File: config.mk
export PLATFORM = ihp-sg13g2
export DESIGN_NAME = mem_arbiter
export DESIGN_NICKNAME = d
export VERILOG_FILES = /design/src/rtl/mem_arbiter.sv
export SDC_FILE = /design/constraint.sdc
export NUM_CORES = 1
export LEC_CHECK = 0
export BUFFER_PORTS_ARGS = -buffer_cell sg13g2_buf_1
export CORE_AREA = 20 20 93 96
export DETAILED_ROUTE_END_ITERATION = 7
export DIE_AREA = 0 0 113 116
export HOLD_SLACK_MARGIN = 0.05
export PLACE_DENSITY = 0.84
export REMOVE_ABC_BUFFERS = 1
export SKIP_CTS_REPAIR_TIMING = 1
export SLEW_MARGIN = 20
export SYNTH_ARGS = -nofsm -noshare
export SYNTH_HDL_FRONTEND = slang
export SYNTH_SLANG_ARGS = --single-unit
export TNS_END_PERCENT = 1
File: constraint.sdc
create_clock -name clk -period 1.9 [get_ports clk]
set_input_delay 0.285 -clock clk [delete_from_list [all_inputs] [get_ports clk]]
set_output_delay 0.285 -clock clk [all_outputs]
set_load 0.02 [all_outputs]
File: src/rtl/mem_arbiter.sv
// Two-port round-robin arbiter in front of a single-port memory.
// Each access runs grant -> access -> optional wait states -> acknowledge.
module mem_arbiter #(
    parameter int unsigned AW      = 5,
    parameter int unsigned DW      = 8,
    parameter int unsigned MEM_LAT = 1
) (
    input  logic          clk,
    input  logic          rst,
    input  logic          req0,
    input  logic          we0,
    input  logic [AW-1:0] addr0,
    input  logic [DW-1:0] wdata0,
    input  logic          req1,
    input  logic          we1,
    input  logic [AW-1:0] addr1,
    input  logic [DW-1:0] wdata1,
    output logic          gnt0,
    output logic          gnt1,
    output logic          ack0,
    output logic          ack1,
    output logic [DW-1:0] rdata,
    output logic          busy,
    output logic [AW-1:0] mem_addr,
    output logic [DW-1:0] mem_wdata,
    output logic          mem_rd,
    output logic          mem_wr,
    input  logic [DW-1:0] mem_rdata
);

    typedef enum logic [1:0] {StIdle, StAccess, StWait, StDone} state_t;

    state_t        state;
    logic          owner;
    logic          last;
    logic          lat_we;
    logic [2:0]    cnt;
    logic [AW-1:0] lat_addr;
    logic [DW-1:0] lat_wdata;
    logic          pick;

    // Winner of the IDLE-state arbitration; a tie goes to the port that did not go last.
    always_comb begin
        pick = 1'b0;
        if (req0 && req1) begin
            pick = ~last;
        end else begin
            pick = req1;
        end
    end

    // Transaction sequencer with its latched request and read-data registers.
    always_ff @(posedge clk or posedge rst) begin
        if (rst) begin
            state     <= StIdle;
            owner     <= 1'b0;
            last      <= 1'b1;
            lat_we    <= 1'b0;
            cnt       <= 3'd0;
            lat_addr  <= '0;
            lat_wdata <= '0;
            rdata     <= '0;
        end else begin
            case (state)
                StIdle: begin
                    if (req0 || req1) begin
                        owner     <= pick;
                        lat_we    <= pick ? we1 : we0;
                        lat_addr  <= pick ? addr1 : addr0;
                        lat_wdata <= pick ? wdata1 : wdata0;
                        state     <= StAccess;
                    end
                end
                StAccess: begin
                    if (lat_we || (MEM_LAT == 1)) begin
                        if (!lat_we) begin
                            rdata <= mem_rdata;
                        end
                        state <= StDone;
                    end else begin
                        // Remaining wait cycles after this one and the final capture cycle.
                        cnt   <= 3'(MEM_LAT - 2);
                        state <= StWait;
                    end
                end
                StWait: begin
                    if (cnt == 3'd0) begin
                        rdata <= mem_rdata;
                        state <= StDone;
                    end else begin
                        cnt <= cnt - 3'd1;
                    end
                end
                StDone: begin
                    last  <= owner;
                    state <= StIdle;
                end
                default: state <= StIdle;
            endcase
        end
    end

    // Handshake and memory strobes decoded from state so reset clears them at once.
    always_comb begin
        gnt0      = 1'b0;
        gnt1      = 1'b0;
        ack0      = 1'b0;
        ack1      = 1'b0;
        mem_rd    = 1'b0;
        mem_wr    = 1'b0;
        mem_addr  = '0;
        mem_wdata = '0;
        busy      = (state != StIdle);
        if (state != StIdle) begin
            gnt0 = ~owner;
            gnt1 = owner;
        end
        case (state)
            StAccess: begin
                mem_wr    = lat_we;
                mem_rd    = ~lat_we;
                mem_addr  = lat_addr;
                mem_wdata = lat_wdata;
            end
            StWait: begin
                mem_rd    = 1'b1;
                mem_addr  = lat_addr;
                mem_wdata = lat_wdata;
            end
            StDone: begin
                ack0 = ~owner;
                ack1 = owner;
            end
            default: ;
        endcase
    end

endmodule

Yosys cells after proc, flatten, opt, wreduce, memory -nomap -nowiden
Index checks and enable logic that the tools add are counted.
- register bits: 29
- input port bits: 40
- word-level logic and storage cells: 48
- add/subtract/negate cells: 1
- eq/ne operators: 6
- mux-type cells: 18
- bitwise gates (word level): 4
- reductions and logical operators: 11
- operators by type and width (operator ; count):
    8-bit two-way mux ; 4
    8-bit one-hot mux with 2 select lines ; 1
    5-bit two-way mux ; 2
    2-bit one-hot mux with 4 select lines ; 1
    1-bit two-way mux ; 7
    2-bit inequality test, second input constant ; 3
    2-bit AND reduction ; 3
    2-bit == test, second input constant ; 2
    2-bit two-way mux ; 2
    1-bit inverter ; 4
    2-bit nonzero test ; 2
    3-bit logical NOT ; 1
    3-bit AND reduction ; 1
    3-bit by 1-bit subtractor with 3-bit output, second input constant ; 1
    2-bit by 1-bit == test with 1-bit output, second input constant ; 1
    2-bit logical NOT ; 1
    1-bit one-hot mux with 2 select lines ; 1
    2-bit OR reduction ; 1
    1-bit logical AND ; 1
    1-bit logical OR ; 1

Logic depth before layout (Yosys ltp)
Gate-level depths: netlist (run 1).
- word-level depth: 3
- gate-level depth with buffers: 6

Least setup slack after synthesis (run 1)
Ideal clock, no wire load.
- path kind: reg-to-output
- start point: reg state[0]
- end point: out mem_rd
- data arrival time: 0.765 ns
- required time: 1.615 ns
- path slack: 0.850 ns
- stages on the path, launching flop included: 5
- path buffers: 1
- cell sequence: dfrbpq_1 buf_8 inv_2 nor3_1 nor2_1
- cells in the longest elaborated chain, start to end: 2
- elaborated cells on any way between the ends: 3
- RTL lines (what ; line ; RTL):
    from (decl) ; 33 ; state_t state;
    from (signal assigned) ; 55 ; state <= StIdle;
    from (signal assigned) ; 71 ; state <= StAccess;
    from (signal assigned) ; 79 ; state <= StDone;
    2-bit == test / 2-bit by 1-bit == test with 1-bit output (equally long branches) ; 118 ; case (state)
    1-bit one-hot mux with 2 select lines * ; 118 ;
    to (decl) ; 26 ; output logic mem_rd,
Every way passes the cells marked *; elsewhere a longest branch is shown, timed or not.

Final worst setup path (run 1)
- start point: reg state[0]
- end point: out mem_wdata[5]
- cells in the longest elaborated chain, start to end: 3
- elaborated cells on any way between the ends: 4
- RTL lines (what ; line ; RTL):
    2-bit by 1-bit == test with 1-bit output / 2-bit == test (equally long branches) ; 118 ;
    2-bit OR reduction (no line) * ; n/a ;
    8-bit two-way mux * ; 118 ;
    to (decl) ; 25 ; output logic [DW-1:0] mem_wdata,
Marked as above.

==> results_dict.tcl, run 1 <==
set metrics [dict create \
    overflow 0 \
    gp_congestion 0.576 \
    drcViolationCount 0 \
    grt_pass1_wl_um 8270 \
    irDropWorstVdd_mv 5.96 \
    post-route-period-util_pct 81.3 \
    ys_types 23 \
    diodes 0 \
    cts-root-buf "buf_4" \
    critical_path_class "register to output pin" \
    dieHeight_um 116 \
    yosysTopAreaCell "dfrbpq_1" \
    ys_seq_area_share_pct 51.9 \
    area_growth_pct 22.3 \
    max_slew_margin_pct 80.5 \
    period_minus_slack_ns 1.55 \
    cts_buffer_depth 2 \
    netlist_top_cells_area "dfrbpq_1 52%, mux2_1 21%, and2_1 5.0%" \
    final_common_cell "buf_1" \
    crit_fanout 7 \
    final.fill_count 266 \
    finalSetupViolCount 0 \
    ys_ff_latch 29 \
    synthesis.area_um2 2740 \
    drv_slew 0 \
    grt_antenna_before_repair 0 \
    hp-class "input port to register" \
    drive_gt1_share_pct 7.91 \
    max_freq_mhz 647 \
    grt_pass1_vias 1290 \
    hold_viol 0 \
    status "complete, no violations" \
    numCtsBuffers 9 \
    required_ns 1.62 \
    path_clk_slew_ns 0.04 \
    register_area_um2 1420 \
    cts.htree.levels 3 \
    cts_tree "done" \
    yosys_warnings 1 \
    multi_input_area_um2 1160 \
    crit_path_end_kind "output pin" \
    synth_top_area_share_pct 51.9 \
    worst_r2r_startpoint "state[0]" \
    dr.pass1.iters 4 \
    total_power_mw 2.78 \
    clk_latency_ns 0.21 \
    initial_utilization_pct 52.6 \
    critPathArrivalTime_ns 1.26 \
    wire_per_inst_um 24.4 \
    rsz0062_at_grt "no" \
    die_w_um 113 \
    p_leak_nw 136 \
    clock_skew_ns 0.00134 \
    drt-total-wl_um 5250 \
    drt-initial-drc-count 82 \
    crit_start "state[0]" \
    setup-tns-final_ns 0 \
    dp_hpwl_um 4330 \
    grt_max_degree 9 \
    drv_fanout 0 \
    clock_sinks 29 \
    port-buffer-count 67 \
    track_usage_pct 5.86 \
    post-route-util_pct 64.3 \
    worstMarginPinSlew_ns 0.489 \
    die-area_um2 13100 \
    netlist_instances 134 \
    max-cap-violations 0 \
    postRouteAntennaNets 0 \
    tap_cells 0 \
    fin_nets 254 \
    crit_path_start_kind "register" \
    io-pin-count 68 \
    min_from "mem_rdata[2]" \
    num_vias 1145 \
    synth_area_per_cell_um2 20.4 \
    core_area_um2 5210 \
    mostFrequentLayoutCells "76 x buf_1, 31 x mux2_1, 29 x dfrbpq_1, 15 x and2_1" \
    rows 19 \
    via_per_inst 5.33 \
    power.density_nw_per_um2 832 \
]
worst max-delay path: stages, from the launching register on:
cell and delay [ns]:
dfrbpq_1 0.24, buf_1 0.16, xor2_1 0.22, buf_1 0.19
and2_1 0.12, buf_1 0.13
flip-flops by register name (all words and copies together), names as in the netlist:
| register | cells |
|---|---|
| lat_wdata | 8 |
| rdata | 8 |
| lat_addr | 5 |
| cnt | 3 |
| state | 2 |
| last | 1 |
| lat_we | 1 |
| owner | 1 |
cells in the mapped netlist:
cell type  instances
inv_2              1
nor3_1             6
mux2_1            31
o21ai_1            9
buf_8              2
mux2_2             4
or2_1              2
and2_1            15
a21o_1             2
nand2_1            2
nor2_2             1
and3_1             1
dfrbpq_1          29
buf_2              4
xor2_1             1
nor2b_1            3
inv_1              6
nand3_1            3
buf_4              2
a221oi_1           2
nand2b_1           2
nor3_2             1
nor2_1             5
final cells by class:
type | count | share of cell area [%]
Clock buffer | 9 | 3.90
Clock inverter | 3 | 0.488
Inverter | 7 | 1.19
Multi-Input combinational cell | 90 | 34.8
Sequential cell | 29 | 42.4
Timing Repair Buffer | 77 | 17.2
cells by family (layout without fill, tap and decap cells):
group	after synthesis	count (layout)	share of synthesized area [%]
simple gates	41	41	13.6
mux	35	35	23.5
buf+inv	15	96	5.57
compound gates	13	13	4.97
xor+xnor	1	1	0.530
flops	29	29	51.9
where the power goes:
part           internal [mW]  total (mW)  switching [mW]
registers               1.21        1.33           0.112
clock network          0.177       0.316           0.139
logic                  0.530        1.14           0.611
total                   1.92        2.78           0.862
routing by layer:
layer   wire length [um]  GRT usage (%)  vias to the layer above  share of wire, %
Metal1                 -              -                      645                 -
Metal2              2530           14.0                      487                48
Metal3              2670           9.87                       13                51
Metal4                52              0                        0              0.99
Metal5                 0              0                        -                 0
through the flow:
stage          hold slack, ns  std cells  instance area [um^2]  setup WS [ns]
2_1_floorplan           0.285        126                  2630          0.484
3_3_place_gp            0.302        203                  3200          0.497
3_5_place_dp            0.301        203                  3200          0.460
4_1_cts                 0.262        215                  3350          0.332
5_1_grt                 0.248        215                  3350          0.187
6_report                0.267        215                  3350          0.355
worst paths after layout:
kind | end | slack (ns) | depth (start not counted)
hold reg to reg | rdata[2] | 0.32 | 1
hold / removal | rdata[2] | 0.27 | 2
min in group asynchronous | lat_addr[3] | 0.42 | 2
setup / recovery | mem_wdata[5] | 0.35 | 5
setup reg to reg | lat_addr[4] | 0.57 | 5
max in group asynchronous | lat_we | 1.21 | 3
Note: power is estimated with default switching activity, not from simulation.
==> run 2: changes to the inputs <==
--- a/config.mk
+++ b/config.mk
@@ -5,12 +5,13 @@
 export SDC_FILE = /design/constraint.sdc
 export NUM_CORES = 1
 export LEC_CHECK = 0
+export ABC_AREA = 1
 export BUFFER_PORTS_ARGS = -buffer_cell sg13g2_buf_1
-export CORE_AREA = 20 20 93 96
+export CORE_AREA = 20 20 100 103
 export DETAILED_ROUTE_END_ITERATION = 7
-export DIE_AREA = 0 0 113 116
+export DIE_AREA = 0 0 120 123
 export HOLD_SLACK_MARGIN = 0.05
-export PLACE_DENSITY = 0.84
+export PLACE_DENSITY = 0.74
 export REMOVE_ABC_BUFFERS = 1
 export SKIP_CTS_REPAIR_TIMING = 1
 export SLEW_MARGIN = 20
==> constraint.sdc (replaced) <==
create_clock -name clk -period 1.4 [get_ports clk]
set_input_delay 0.21 -clock clk [delete_from_list [all_inputs] [get_ports clk]]
set_output_delay 0.21 -clock clk [all_outputs]
set_load 0.02 [all_outputs]
==> run 2 against run 1 <==
Final area up 2.5%. Register-to-register slack worse by 0.26 ns. First-iteration DRC count down 67%. Critical path type unchanged.
==> results_dict.tcl, run 2 <==
set metrics [dict create \
    status "complete, no violations" \
    die_w_um 120 \
    post-route-util_pct 54.3 \
    synth_ff_type "dfrbpq_1" \
    whs_endpoint "rdata[2]" \
    max-cap-violations 0 \
    track_usage_pct 5.72 \
    max_freq_mhz 815 \
    ys_ff_latch 29 \
    metal2_usage_pct 13.8 \
    reg.largest.list "lat_wdata (8), rdata (8), lat_addr (5)" \
    yosysTopAreaCell "dfrbpq_1" \
    final.fill_count 382 \
    numCtsBuffers 9 \
    drv_slew 0 \
    hp-class "input port to register" \
    clock_sinks 29 \
    synth_most_common_cell "nand2_1" \
    sw_frac_of_total_pct 33.2 \
    required_ns 1.19 \
    grtUsagemetal3_pct 9.56 \
    core_area_um2 6330 \
    critical_path_class "register to output pin" \
    cts_tree "done" \
    mostFrequentLayoutCells "84 x buf_1, 51 x nand2_1, 29 x nand2b_1, 29 x dfrbpq_1, 24 x nand3_1" \
    rsz0062_at_grt "no" \
    p_seq_share_pct 48.6 \
    cts.htree.levels 3 \
    io-pin-count 68 \
    irDropWorstVdd_mv 9.82 \
    via_per_inst 4.86 \
    drt-total-wl_um 5820 \
    tap_cells 0 \
    grt_max_degree 9 \
    drive_gt1_share_pct 6.16 \
    holdPathStages 3 \
    min_from "mem_rdata[2]" \
    yosys_warnings 1 \
    post-route-period-util_pct 87.6 \
    pwr-share-clk_pct 12.1 \
    grt_pass1_wl_um 9200 \
    clock_skew_ns 0.00504 \
    top_usage_layer "Metal2" \
    r2r_slack_ns 0.31 \
    rr_worst_depth 7 \
    netlist_top_cells_area "dfrbpq_1 53%, nand2_1 14%, nand2b_1 9.8%" \
    gp_congestion 0.553 \
    period_minus_slack_ns 1.23 \
    grtUsagemetal4_pct 0 \
    fin_nets 315 \
    rr_endpoint "lat_addr[2]" \
    ys_types 17 \
    p_int_mw 2.43 \
    dr.pass1.iters 4 \
    drv_fanout 0 \
    drt-initial-drc-count 27 \
    diodes 0 \
    port-buffer-count 67 \
    worst_r2r_startpoint "state[0]" \
    wire_per_inst_um 21.1 \
    synth_area_per_cell_um2 14.7 \
    netlist_instances 183 \
    num_vias 1342 \
    p_sw_mw 1.21 \
    total_power_mw 3.64 \
    p_leak_nw 193 \
    area_growth_pct 27.6 \
    final_common_cell "buf_1" \
    path_clk_slew_ns 0.03 \
    design_area_um2 3430 \
    crit_path_end_kind "output pin" \
    die-area_um2 14800 \
    crit_path_start_kind "register" \
    power.density_nw_per_um2 1060 \
    postRouteAntennaNets 0 \
    dp_hpwl_um 4810 \
    initial_utilization_pct 42.5 \
    grt_antenna_before_repair 0 \
    place_area_um2 3270 \
    synth_top_area_share_pct 52.8 \
    setup-tns-final_ns 0 \
    worstMarginPinSlew_ns 0.186 \
    cts_buffer_depth 2 \
    ys_seq_area_share_pct 52.8 \
    clk_latency_ns 0.21 \
    overflow 0 \
    drcViolationCount 0 \
    max_slew_margin_pct 92.6 \
    synthTopCellsByCount "51 x nand2_1, 29 x dfrbpq_1, 29 x nand2b_1" \
    finalSetupViolCount 0 \
    hold_viol 0 \
    critPathArrivalTime_ns 1.02 \
    rows 21 \
    synthesis.area_um2 2690 \
    crit_fanout 8 \
    p_comb_share_pct 39.3 \
    grt_pass1_vias 1470 \
    dieHeight_um 123 \
    cts-root-buf "buf_4" \
]
[run 2: power by group through the flow]
stage / clock, mW / sequential, mW / combinational (mW)
2_1_floorplan: 0 / 1.81 / 0.861
3_3_place_gp: 0 / 1.78 / 1.42
3_5_place_dp: 0 / 1.78 / 1.44
4_1_cts: 0.446 / 1.77 / 1.44
5_1_grt: 0.482 / 1.80 / 1.62
6_report: 0.438 / 1.77 / 1.43
[run 2: stage by stage]
step	setup slack [ns]	hold WS, ns	cells
final	0.173	0.167	276
after global routing	0.0497	0.167	276
after CTS	0.0271	0.164	274
after detailed placement	0.266	0.282	262
after global placement	0.314	0.273	262
after floorplan	0.289	0.259	177
[run 2: worst max-delay path, stage by stage, from the launching register on]
cell and delay [ns]:
dfrbpq_1 0.23, xnor2_1 0.14, buf_2 0.15, buf_1 0.12
nor2b_1 0.04, buf_1 0.12
[run 2: cell families (layout without fill, tap and decap cells)]
kind of cell | count (synthesis) | after routing | share of synthesized area, %
AND/OR/NAND/NOR | 128 | 128 | 39.6
flip-flops | 29 | 29 | 52.8
buffers and inverters | 18 | 111 | 4.25
AO/OA/AOI/OAI | 6 | 6 | 2.23
XOR/XNOR | 2 | 2 | 1.08
[run 2: worst max path at each step]
stage / from / to / slack (ns) / cells after the start
2_1_floorplan: state[0] / rdata[0] / 0.29 / 5
3_3_place_gp: state[0] / lat_addr[2] / 0.31 / 7
3_5_place_dp: state[0] / mem_wdata[7] / 0.27 / 5
4_1_cts: state[0] / mem_wdata[6] / 0.03 / 5
5_1_grt: state[1] / mem_wdata[6] / 0.05 / 5
6_report: state[1] / mem_wdata[7] / 0.17 / 5
[run 2: metal layers]
metal   routed length [um]  part of all wire, %
Metal2                3130                   54
Metal4                  12                 0.21
Metal3                2670                   46
Metal5                   0                    0
[run 2: layout make-up]
cell class | count | area, um^2 | area share (%)
Clock buffer | 9 | 131 | 3.81
Multi-Input combinational cell | 136 | 1160 | 33.7
Sequential cell | 29 | 1420 | 41.4
Clock inverter | 3 | 16.3 | 0.476
Timing Repair Buffer | 87 | 642 | 18.7
Inverter | 12 | 67.1 | 1.96
